File: config.mk
export PLATFORM = asap7
export DESIGN_NAME = multicycle_control_unit
export DESIGN_NICKNAME = d
export VERILOG_FILES = /design/src/rtl/multicycle_control_unit.sv
export SDC_FILE = /design/constraint.sdc
export NUM_CORES = 1
export LEC_CHECK = 0
export ABC_CLOCK_PERIOD_IN_PS = 365
export BUFFER_PORTS_ARGS = -buffer_cell BUFx2_ASAP7_75t_R
export CORE_ASPECT_RATIO = 0.7
export CORE_UTILIZATION = 55
export CORNER = BC
export DETAILED_ROUTE_END_ITERATION = 8
export PLACE_DENSITY = 0.91
export RECOVER_POWER = 50
export SYNTH_ARGS = -nofsm -noshare
export SYNTH_HDL_FRONTEND = slang
export SYNTH_SLANG_ARGS = --single-unit
File: constraint.sdc
# times in ps, capacitances in fF
create_clock -name clk -period 365 [get_ports clk]
set_clock_uncertainty 10 [all_clocks]
set_input_delay 91.25 -clock clk [delete_from_list [all_inputs] [get_ports clk]]
set_output_delay 91.25 -clock clk [all_outputs]
set_load 1 [all_outputs]
File: src/rtl/multicycle_control_unit.sv
// multicycle_control_unit
//   Moore-style control FSM for a multi-cycle RISC-V datapath with a shared
//   memory and a shared ALU. It supports lw, sw, R/I-type add/sub/slt/or/and,
//   beq and jal. Memory steps stall on a ready handshake. Illegal
//   instructions either park the FSM or are skipped. Retired instructions
//   are counted.
//
// Ports
//   clk, rst            : clock and synchronous active-high reset
//   op_code/funct3/funct7 : instruction fields from the instruction register
//   zero                : ALU zero flag, used by beq
//   mem_ready           : memory access completes this cycle
//   pc_write, ir_write, adr_src, mem_write, reg_write, imm_src,
//   alu_src_a, alu_src_b, alu_control, result_src : datapath controls
//   illegal             : high while parked on an illegal instruction
//   instret             : retired-instruction counter (wraps)
module multicycle_control_unit #(
  parameter int USE_MEM_READY   = 1,
  parameter int HALT_ON_ILLEGAL = 1,
  parameter int CNT_W           = 32
) (
  input  logic             clk,
  input  logic             rst,
  input  logic [6:0]       op_code,
  input  logic [2:0]       funct3,
  input  logic             funct7,
  input  logic             zero,
  input  logic             mem_ready,
  output logic             pc_write,
  output logic             ir_write,
  output logic             adr_src,
  output logic             mem_write,
  output logic             reg_write,
  output logic [1:0]       imm_src,
  output logic [1:0]       alu_src_a,
  output logic [1:0]       alu_src_b,
  output logic [2:0]       alu_control,
  output logic [1:0]       result_src,
  output logic             illegal,
  output logic [CNT_W-1:0] instret
);

  localparam logic [6:0] OP_LW  = 7'b0000011;
  localparam logic [6:0] OP_SW  = 7'b0100011;
  localparam logic [6:0] OP_R   = 7'b0110011;
  localparam logic [6:0] OP_I   = 7'b0010011;
  localparam logic [6:0] OP_BEQ = 7'b1100011;
  localparam logic [6:0] OP_JAL = 7'b1101111;

  localparam logic [2:0] ALU_ADD = 3'b010;
  localparam logic [2:0] ALU_SUB = 3'b011;
  localparam logic [2:0] ALU_OR  = 3'b100;
  localparam logic [2:0] ALU_AND = 3'b101;
  localparam logic [2:0] ALU_SLT = 3'b110;

  typedef enum logic [3:0] {
    S_FETCH, S_DECODE, S_MEMADR, S_MEMREAD, S_MEMWB, S_MEMWRITE,
    S_EXECR, S_EXECI, S_ALUWB, S_BEQ, S_JAL, S_ERROR
  } state_t;

  state_t           state_q, state_d;
  logic [CNT_W-1:0] instret_q, instret_d;
  logic             mem_rdy;
  logic             retire;

  // With the handshake disabled every memory step completes in one cycle.
  assign mem_rdy = (USE_MEM_READY != 0) ? mem_ready : 1'b1;

  // Opcode plus funct3 combinations this controller can execute.
  function automatic logic is_legal(input logic [6:0] op, input logic [2:0] f3);
    logic ok;
    ok = 1'b0;
    case (op)
      OP_LW, OP_SW: ok = (f3 == 3'b010);
      OP_R, OP_I:   ok = (f3 == 3'b000) || (f3 == 3'b010) ||
                         (f3 == 3'b110) || (f3 == 3'b111);
      OP_BEQ:       ok = (f3 == 3'b000);
      OP_JAL:       ok = 1'b1;
      default:      ok = 1'b0;
    endcase
    return ok;
  endfunction

  function automatic logic [2:0] alu_decode(input logic [2:0] f3, input logic sub_en);
    logic [2:0] ctl;
    case (f3)
      3'b000:  ctl = sub_en ? ALU_SUB : ALU_ADD;
      3'b010:  ctl = ALU_SLT;
      3'b110:  ctl = ALU_OR;
      3'b111:  ctl = ALU_AND;
      default: ctl = ALU_ADD;
    endcase
    return ctl;
  endfunction

  always_comb begin
    state_d     = state_q;
    retire      = 1'b0;
    pc_write    = 1'b0;
    ir_write    = 1'b0;
    adr_src     = 1'b0;
    mem_write   = 1'b0;
    reg_write   = 1'b0;
    imm_src     = 2'b00;
    alu_src_a   = 2'b00;
    alu_src_b   = 2'b00;
    alu_control = 3'b000;
    result_src  = 2'b00;
    illegal     = 1'b0;

    case (state_q)
      S_FETCH: begin
        alu_src_b   = 2'b10;
        alu_control = ALU_ADD;
        result_src  = 2'b10;
        ir_write    = mem_rdy;
        pc_write    = mem_rdy;
        if (mem_rdy) state_d = S_DECODE;
      end
      S_DECODE: begin
        // Computes the branch/jump target from OldPC while the register
        // file is being read.
        alu_src_a   = 2'b01;
        alu_src_b   = 2'b01;
        alu_control = ALU_ADD;
        imm_src     = (op_code == OP_JAL) ? 2'b11 : 2'b10;
        if (!is_legal(op_code, funct3)) begin
          state_d = (HALT_ON_ILLEGAL != 0) ? S_ERROR : S_FETCH;
        end else begin
          case (op_code)
            OP_LW, OP_SW: state_d = S_MEMADR;
            OP_R:         state_d = S_EXECR;
            OP_I:         state_d = S_EXECI;
            OP_BEQ:       state_d = S_BEQ;
            default:      state_d = S_JAL;
          endcase
        end
      end
      S_MEMADR: begin
        alu_src_a   = 2'b10;
        alu_src_b   = 2'b01;
        alu_control = ALU_ADD;
        // op_code[5] separates sw (store) from lw (load).
        imm_src     = op_code[5] ? 2'b01 : 2'b00;
        state_d     = op_code[5] ? S_MEMWRITE : S_MEMREAD;
      end
      S_MEMREAD: begin
        adr_src = 1'b1;
        if (mem_rdy) state_d = S_MEMWB;
      end
      S_MEMWB: begin
        result_src = 2'b01;
        reg_write  = 1'b1;
        retire     = 1'b1;
        state_d    = S_FETCH;
      end
      S_MEMWRITE: begin
        adr_src   = 1'b1;
        mem_write = 1'b1;
        if (mem_rdy) begin
          retire  = 1'b1;
          state_d = S_FETCH;
        end
      end
      S_EXECR: begin
        alu_src_a   = 2'b10;
        alu_control = alu_decode(funct3, op_code[5] & funct7);
        state_d     = S_ALUWB;
      end
      S_EXECI: begin
        // Immediate forms have no subtract; funct7 is part of the immediate.
        alu_src_a   = 2'b10;
        alu_src_b   = 2'b01;
        alu_control = alu_decode(funct3, 1'b0);
        state_d     = S_ALUWB;
      end
      S_ALUWB: begin
        reg_write = 1'b1;
        retire    = 1'b1;
        state_d   = S_FETCH;
      end
      S_BEQ: begin
        alu_src_a   = 2'b10;
        alu_control = ALU_SUB;
        pc_write    = zero;
        retire      = 1'b1;
        state_d     = S_FETCH;
      end
      S_JAL: begin
        // ALU produces PC+4 (OldPC + 4) for the link register while the
        // PC loads the target computed during decode.
        alu_src_a   = 2'b01;
        alu_src_b   = 2'b10;
        alu_control = ALU_ADD;
        pc_write    = 1'b1;
        state_d     = S_ALUWB;
      end
      S_ERROR: begin
        illegal = 1'b1;
      end
      default: state_d = S_FETCH;
    endcase

    // Reset overrides everything so an aborted instruction cannot write.
    if (rst) begin
      retire      = 1'b0;
      pc_write    = 1'b0;
      ir_write    = 1'b0;
      adr_src     = 1'b0;
      mem_write   = 1'b0;
      reg_write   = 1'b0;
      imm_src     = 2'b00;
      alu_src_a   = 2'b00;
      alu_src_b   = 2'b00;
      alu_control = 3'b000;
      result_src  = 2'b00;
      illegal     = 1'b0;
    end

    instret_d = retire ? instret_q + CNT_W'(1) : instret_q;
  end

  always_ff @(posedge clk) begin
    if (rst) begin
      state_q   <= S_FETCH;
      instret_q <= '0;
    end else begin
      state_q   <= state_d;
      instret_q <= instret_d;
    end
  end

  assign instret = instret_q;

endmodule

==> flow_metrics.tcl, run 1 <==
set metrics [dict create \
    status "completed" \
    ir_worst_vdd_mv 3.46 \
    synthDominantCellAreaShare_pct 27.6 \
    drtPass1Iterations 4 \
    ctsHoldBuffers 0 \
    ant_nets 0 \
    cts.root.buffer_cell "BUFx2" \
    cts_setup_buffers 0 \
    gp_congestion 0.545 \
    synth_top_cell_by_area "DFFHQNx1" \
    busiest_layer "M2" \
    drtIter0Drc 108 \
    routed_wl_um 812 \
    ys.warnings.count 1 \
    m4_usage_pct 3.15 \
    post_drt_via_cell_ratio 7.48 \
    use_m3_pct 17.5 \
    min-delay-path-class "register to register" \
    cts.repair.resized 0 \
    ys_ff_latch 36 \
    synth_area_leaders "DFFHQNx1 (28%), NOR2x1 (6.4%), INVx1 (5.8%)" \
    final_cell_mix "BUFx2 (69), INVx1 (50), DFFHQNx1 (36)" \
    fin_nets 405 \
    worst_pin_slew_ps 122 \
    dp_hpwl_um 600 \
    multi_input_area_um2 23.6 \
    setup_tns_ps 0 \
    min_period_ps 344 \
    setup_violations 0 \
    n_antenna_cell 0 \
    dr_total_vias 3299 \
    cp.required_ps 264 \
    cts_sinks 36 \
    start_kind "register" \
    cts.clk_slew.worst_paths_ps 25 \
    arrival_ps 243 \
    gr-total-overflow 0 \
    cts_max_path_buffers 2 \
    cts_tree "built" \
    dieArea_um2 107 \
    synthArstFlopShare_pct 0 \
    num_io_pins 64 \
    area_growth_pct 14.7 \
    fmax_ghz 2.90 \
    worst-path-buf-inv 2 \
    critical_path.top_delay_family "flip-flops" \
    power_density_mw_per_mm2 11200 \
    yosysSeqAreaShare_pct 27.6 \
    ys_types 36 \
    syn-num-nets 348 \
    wl_per_cell_um 1.84 \
    nFillCells 345 \
    drive_gt1_share_pct 35.0 \
    crit_type "register to primary output" \
    slew_violations 0 \
    core_area_um2 66.7 \
    critPathMaxFanout 14 \
    cts-buffers-inserted 5 \
    grt_max_degree 45 \
    endpoint_kind "primary output" \
    leakage_uw 0.0272 \
    hold_violations 0 \
    layout_commonest_cell "BUFx2" \
    maxCapViolations 0 \
    die_h_um 8.95 \
    grt_use_total_pct 9.44 \
    netlist_area_um2 38.0 \
    syn_inst 333 \
    htreeDepth 2 \
    use_m2_pct 21.8 \
    syn_avg_cell_area_um2 0.114 \
    clkLatencyLatePin_ps 39 \
    io_buffers 63 \
    start_util_pct 57.0 \
    fin_util_pct 65.3 \
    rsz0062_at_grt "no" \
    rows 25 \
    slew-limit-headroom_pct 61.9 \
    total_power_uw 486 \
    timing.final.crit_share_pct 94.3 \
    drc 0 \
    path_cells "INVx1, OA211x2, AO21x1, AND2x2, BUFx2" \
    grt_pass1_wl_mm 1.31 \
    grt_pass1_vias 3017 \
    critPathSlowestCell "DFFHQNx1" \
    die_x_um 11.9 \
    seqCellArea_um2 10.5 \
    slowest_delay_ps 77 \
    ys.flop_type "DFFHQNx1" \
]
-- worst reg2reg max path: cells and delay by family, from the launching register on --
family | cells | stage delay [ps]
AND/OR/NAND/NOR | 2 | 78
flip-flops | 1 | 39
AO/OA/AOI/OAI | 2 | 26
buffers and inverters | 3 | 77
-- cell type report --
type	instances	share of cell area, %
clock buffers	7	1.37
well taps	50	3.35
inverters	50	5.02
multi-input cells	228	54.3
clock inverters	1	0.167
flip-flops and latches	36	24.1
repair buffers	69	11.7
-- cell families after synthesis --
group                    synth area share (%)
AND/OR/NAND/NOR                          39.3
buffers and inverters                    10.1
AO/OA/AOI/OAI                            20.5
flip-flops                               27.6
XOR/XNOR                                 2.11
adder cells (fa/ha/maj)                 0.345
-- Yosys cell counts (5+ instances only) --
| library cell | count |
|---|---|
| INVx1 | 50 |
| DFFHQNx1 | 36 |
| NOR2x1 | 28 |
| AND3x1 | 22 |
| AO21x1 | 22 |
| OR3x1 | 22 |
| AND2x2 | 16 |
| AND5x1 | 13 |
| OR4x1 | 13 |
| BUFx2 | 12 |
| NAND2x1 | 12 |
| AND4x1 | 10 |
| AO21x2 | 9 |
| OR2x2 | 8 |
| OA211x2 | 7 |
| OAI21x1 | 6 |
| OA21x2 | 5 |
-- state kept, by name, indices dropped and copies added (netlist names) --
name / cells
instret: 32
state_q: 4
-- worst paths after layout --
| path | end | slack [ps] | depth (start not counted) | startpoint |
|---|---|---|---|---|
| max | alu_src_a[1] | 21 | 5 | state_q[1] |
| min | instret[5] | 30 | 1 | instret[5] |
| max reg2reg | instret[29] | 130 | 7 | state_q[3] |
| min reg2reg | instret[5] | 30 | 1 | instret[5] |
-- metal layers --
layer	wire length, um	vias up	part of all wire (%)
M2	282	1673	35
M5	42	0	5.2
M6	0	0	0
M7	0	-	0
M3	377	285	46
M4	109	55	13
M1	-	1286	-
-- where the power goes --
group	total, uW	internal [uW]	switching, uW
Clock	85.5	33.1	52.4
Sequential	174	162	11.8
Combinational	227	111	116
-- stage by stage --
step	setup slack, ps	hold slack, ps	instances	cell area, um2
5_1_grt	14.0	32.0	441	43.6
6_report	20.7	30.4	441	43.6
3_5_place_dp	56.1	30.2	433	42.9
3_3_place_gp	56.3	29.1	433	42.9
4_1_cts	24.4	30.9	441	43.6
2_1_floorplan	82.7	27.6	333	38.0
(Power assumes the default switching activity.)
==> inputs of run 2 (changes only) <==
--- a/config.mk
+++ b/config.mk
@@ -10,9 +10,10 @@
 export CORE_ASPECT_RATIO = 0.7
 export CORE_UTILIZATION = 55
 export CORNER = BC
+export CTS_BUF_LIST = BUFx4_ASAP7_75t_R BUFx8_ASAP7_75t_R BUFx16f_ASAP7_75t_R
 export DETAILED_ROUTE_END_ITERATION = 8
 export PLACE_DENSITY = 0.91
-export RECOVER_POWER = 50
+export RECOVER_POWER = 100
 export SYNTH_ARGS = -nofsm -noshare
 export SYNTH_HDL_FRONTEND = slang
 export SYNTH_SLANG_ARGS = --single-unit
==> flow_metrics.tcl, run 2 (synthesis gave the netlist of run 1 again) <==
set metrics [dict create \
    hold_violations 0 \
    cts_max_path_buffers 2 \
    io_buffers 63 \
    critPathMaxFanout 14 \
    layout_commonest_cell "BUFx2" \
    grt_pass1_wl_mm 1.31 \
    drtIter0Drc 121 \
    seqCellArea_um2 10.5 \
    slew-limit-headroom_pct 63.2 \
    cts_sinks 36 \
    final_cell_mix "BUFx2 (66), INVx1 (50), DFFHQNx1 (36)" \
    fmax_ghz 2.91 \
    power_density_mw_per_mm2 11700 \
    area_growth_pct 15.3 \
    drc 0 \
    sw_frac_of_total_pct 35.1 \
    worst-path-buf-inv 2 \
    ctsHoldBuffers 0 \
    wl_per_cell_um 1.84 \
    dp_hpwl_um 600 \
    leakage_uw 0.0274 \
    min_period_ps 344 \
    setup_tns_ps 0 \
    core_area_um2 66.7 \
    power_switching_uw 180 \
    n_antenna_cell 0 \
    cts.clk_slew.worst_paths_ps 16 \
    p_clk_share_pct 21.6 \
    cts_tree "built" \
    multi_input_area_um2 23.6 \
    rsz0062_at_grt "no" \
    cts.root.buffer_cell "BUFx4" \
    combinationalPowerShare_pct 44.2 \
    post_drt_via_cell_ratio 7.53 \
    setup_violations 0 \
    dpl.cell_count 433 \
    crit_type "register to primary output" \
    r2r_slack_ps 109 \
    die_x_um 11.9 \
    cts-buffers-inserted 5 \
    internal-power_uw 332 \
    drtPass1Iterations 4 \
    gp_congestion 0.545 \
    whs_ps 30.1 \
    grt_max_degree 45 \
    routed_wl_um 812 \
    die_h_um 8.95 \
    maxCapViolations 0 \
    timing.final.crit_share_pct 94.3 \
    cts_setup_buffers 0 \
    dieArea_um2 107 \
    ir_worst_vdd_mv 3.90 \
    start_util_pct 57.0 \
    grt_use_total_pct 9.46 \
    gr-total-overflow 0 \
    drive_gt1_share_pct 35.0 \
    num_io_pins 64 \
    largest_reg_flops 32 \
    arrival_ps 243 \
    nFillCells 339 \
    cp.required_ps 264 \
    seq_power_share_pct 34.2 \
    endpoint_kind "primary output" \
    critical_path.top_delay_family "flip-flops" \
    stdcell_count 441 \
    worst_pin_slew_ps 118 \
    dr_total_vias 3319 \
    grt_pass1_vias 3020 \
    critPathSlowestCell "DFFHQNx1" \
    fin_nets 405 \
    clkLatencyLatePin_ps 42 \
    cts.repair.resized 0 \
    min-delay-path-class "register to register" \
    status "completed" \
    path_cells "INVx1, OA211x2, AO21x1, AND2x2, BUFx2" \
    ant_nets 0 \
    slew_violations 0 \
    htreeDepth 2 \
    start_kind "register" \
    slowest_delay_ps 75 \
    rows 25 \
]
run 2: worst paths after layout:
check	from	endpoint	depth (start not counted)
max	state_q[1]	alu_src_a[1]	5
min	instret[5]	instret[5]	1
max reg2reg	state_q[3]	instret[30]	7
min reg2reg	instret[5]	instret[5]	1
run 2: metal layers:
| layer | part of all wire (%) | routed length (um) | track usage, % |
|---|---|---|---|
| M2 | 35 | 281 | 21.2 |
| M3 | 46 | 377 | 17.9 |
| M4 | 14 | 110 | 3.42 |
| M5 | 5.3 | 43 | 3.67 |
| M6 | 0 | 0 | 0 |
| M7 | 0 | 0 | 0 |
run 2: final cells by class:
class / count / share of cell area (%)
Clock buffer: 7 / 1.96
Clock inverter: 1 / 0.166
Multi-Input combinational cell: 228 / 54.0
Tap cell: 50 / 3.33
Inverter: 50 / 4.99
Sequential cell: 36 / 24.0
Timing Repair Buffer: 69 / 11.6
run 2: power by group through the flow:
stage | clock network [uW] | registers [uW] | logic [uW]
floorplan | 0 | 177 | 192
global placement | 0 | 180 | 222
detailed placement | 0 | 180 | 226
CTS | 111 | 175 | 226
global route | 115 | 175 | 235
finish | 111 | 175 | 226
run 2: worst register-to-register path, delay by kind of cell, from the launching register on:
kind | cells | stage delay, ps
AO/OA/AOI/OAI | 2 | 25
buffers and inverters | 3 | 95
flip-flops | 1 | 36
AND/OR/NAND/NOR | 2 | 84
run 2: stage by stage:
stage               setup slack [ps]  power (uW)  utilization (%)  cell area [um2]
floorplan                       82.7         369                -             38.0
global placement                56.3         403             64.3             42.9
detailed placement              56.1         406             64.3             42.9
CTS                             23.7         511             65.7             43.8
global route                    14.5         525             65.7             43.8
finish                          20.9         511             65.7             43.8
==> inputs of run 3 (changes only) <==
--- a/config.mk
+++ b/config.mk
@@ -7,12 +7,14 @@
 export LEC_CHECK = 0
 export ABC_CLOCK_PERIOD_IN_PS = 365
 export BUFFER_PORTS_ARGS = -buffer_cell BUFx2_ASAP7_75t_R
+export CELL_PAD_IN_SITES_DETAIL_PLACEMENT = 0
+export CELL_PAD_IN_SITES_GLOBAL_PLACEMENT = 1
 export CORE_ASPECT_RATIO = 0.7
-export CORE_UTILIZATION = 55
+export CORE_UTILIZATION = 46
 export CORNER = BC
 export CTS_BUF_LIST = BUFx4_ASAP7_75t_R BUFx8_ASAP7_75t_R BUFx16f_ASAP7_75t_R
 export DETAILED_ROUTE_END_ITERATION = 8
-export PLACE_DENSITY = 0.91
+export PLACE_DENSITY = 0.95
 export RECOVER_POWER = 100
 export SYNTH_ARGS = -nofsm -noshare
 export SYNTH_HDL_FRONTEND = slang
==> flow_metrics.tcl, run 3 (synthesis gave the netlist of run 1 again) <==
set metrics [dict create \
    status "completed" \
    min-delay-path-class "register to register" \
    start_kind "register" \
    drc 0 \
    cts_setup_buffers 0 \
    largest_reg_flops 32 \
    die_h_um 9.60 \
    endpoint_kind "primary output" \
    critPathSlowestCell "DFFHQNx1" \
    cts-buffers-inserted 5 \
    slowest_delay_ps 76 \
    wirelength_m2_um 331 \
    route.m4.wl_um 89 \
    cts.clk_slew.worst_paths_ps 16 \
    drtPass1Iterations 3 \
    grt_pass1_vias 2864 \
    cts_sinks 36 \
    p_clk_share_pct 21.0 \
    worst_pin_slew_ps 119 \
    cts.root.buffer_cell "BUFx4" \
    hold_violations 0 \
    rsz0062_at_grt "no" \
    sw_frac_of_total_pct 34.8 \
    htreeDepth 2 \
    gr-total-overflow 0 \
    critPathLaunch "state_q[1]" \
    ir_worst_vdd_mv 3.77 \
    path_cells "INVx1, OA211x2, AO21x1, AND2x2, BUFx2" \
    clkLatencyLatePin_ps 41 \
    die_x_um 12.9 \
    grt_max_degree 45 \
    timing.final.crit_share_pct 94.8 \
    r2r_start "state_q[3]" \
    cp.required_ps 264 \
    start_util_pct 48.3 \
    gp_congestion 0.567 \
    dieArea_um2 124 \
    combinationalPowerShare_pct 44.4 \
    r2r_cells 7 \
    dp_hpwl_um 589 \
    rows 27 \
    crit_type "register to primary output" \
    min_delay_path_depth 1 \
    fmax_ghz 2.89 \
    grt_use_total_pct 7.79 \
    ctsHoldBuffers 0 \
    cts_tree "built" \
    ant_nets 0 \
    power_density_mw_per_mm2 11600 \
    cts.repair.resized 0 \
    whs_ps 30.1 \
    post_drt_via_cell_ratio 7.29 \
    routed_wl_um 802 \
    internal-power_uw 331 \
    slew_violations 0 \
    grt_pass1_wl_mm 1.28 \
    arrival_ps 245 \
    wl_per_cell_um 1.80 \
    maxCapViolations 0 \
    setup_violations 0 \
    drtIter0Drc 92 \
    n_antenna_cell 0 \
    dr_total_vias 3246 \
    fin_nets 405 \
    power_switching_uw 177 \
    area_growth_pct 15.5 \
    final_cell_mix "BUFx2 (66), INVx1 (50), DFFHQNx1 (36)" \
    slew-limit-headroom_pct 62.9 \
    cts_max_path_buffers 2 \
    min_period_ps 346 \
    setup_tns_ps 0 \
    core_area_um2 78.7 \
    critPathMaxFanout 14 \
    min_from "instret[5]" \
    nFillCells 450 \
    m3WireLength_um 350 \
    num_io_pins 64 \
    r2r_slack_ps 110 \
    layout_commonest_cell "BUFx2" \
    drive_gt1_share_pct 35.0 \
    io_buffers 63 \
    leakage_uw 0.0273 \
    seq_power_share_pct 34.6 \
]
==> run 3: cell types whose count changed in the layout (fill, tap and decap cells not counted) <==
cell and delta:
INVx3 -1, BUFx4 +2, BUFx8 -1
==> run 3: worst paths after layout <==
kind                                      to
worst max-delay path            alu_src_a[1]
worst min-delay path              instret[5]
worst max register to register   instret[29]
worst min register to register    instret[5]
==> run 3: metal layers <==
metal / track usage [%] / vias up / share of wire (%)
M4: 2.40 / 42 / 11
M3: 13.7 / 230 / 44
M1: - / 1286 / -
M2: 19.6 / 1688 / 41
M5: 2.27 / 0 / 3.9
M6: 0 / 0 / 0
M7: 0 / - / 0
==> run 3: cell type report <==
type / count / area (um2) / area share [%]
Sequential cell: 36 / 10.5 / 23.9
Tap cell: 54 / 1.57 / 3.59
Timing Repair Buffer: 69 / 5.07 / 11.6
Clock buffer: 8 / 0.889 / 2.03
Multi-Input combinational cell: 228 / 23.6 / 53.9
Inverter: 50 / 2.19 / 4.99
==> run 3: worst max-delay path, delay by kind of cell, from the launching register on <==
kind	cells	cell delay, ps
DFF	1	76
AOI/OAI and AO/OA	2	58
buffers and inverters	2	54
and+or+nand+nor	1	13
==> run 3: per-stage QoR <==
step | cell area [um2] | total power [uW] | utilization, % | setup WS, ps | instances
2_1_floorplan | 38.0 | 369 | - | 82.7 | 333
3_3_place_gp | 43.0 | 405 | 54.6 | 53.7 | 437
3_5_place_dp | 43.0 | 406 | 54.6 | 52.4 | 437
4_1_cts | 43.9 | 508 | 55.8 | 20.8 | 445
5_1_grt | 43.9 | 522 | 55.7 | 10.6 | 445
6_report | 43.9 | 508 | 55.7 | 19.0 | 445
==> run 3: power groups by stage <==
stage | sequential (uW) | combinational, uW | clock (uW)
after floorplan | 177 | 192 | 0
after global placement | 181 | 224 | 0
after detailed placement | 181 | 225 | 0
after CTS | 176 | 226 | 107
after global routing | 176 | 234 | 111
final | 176 | 226 | 106
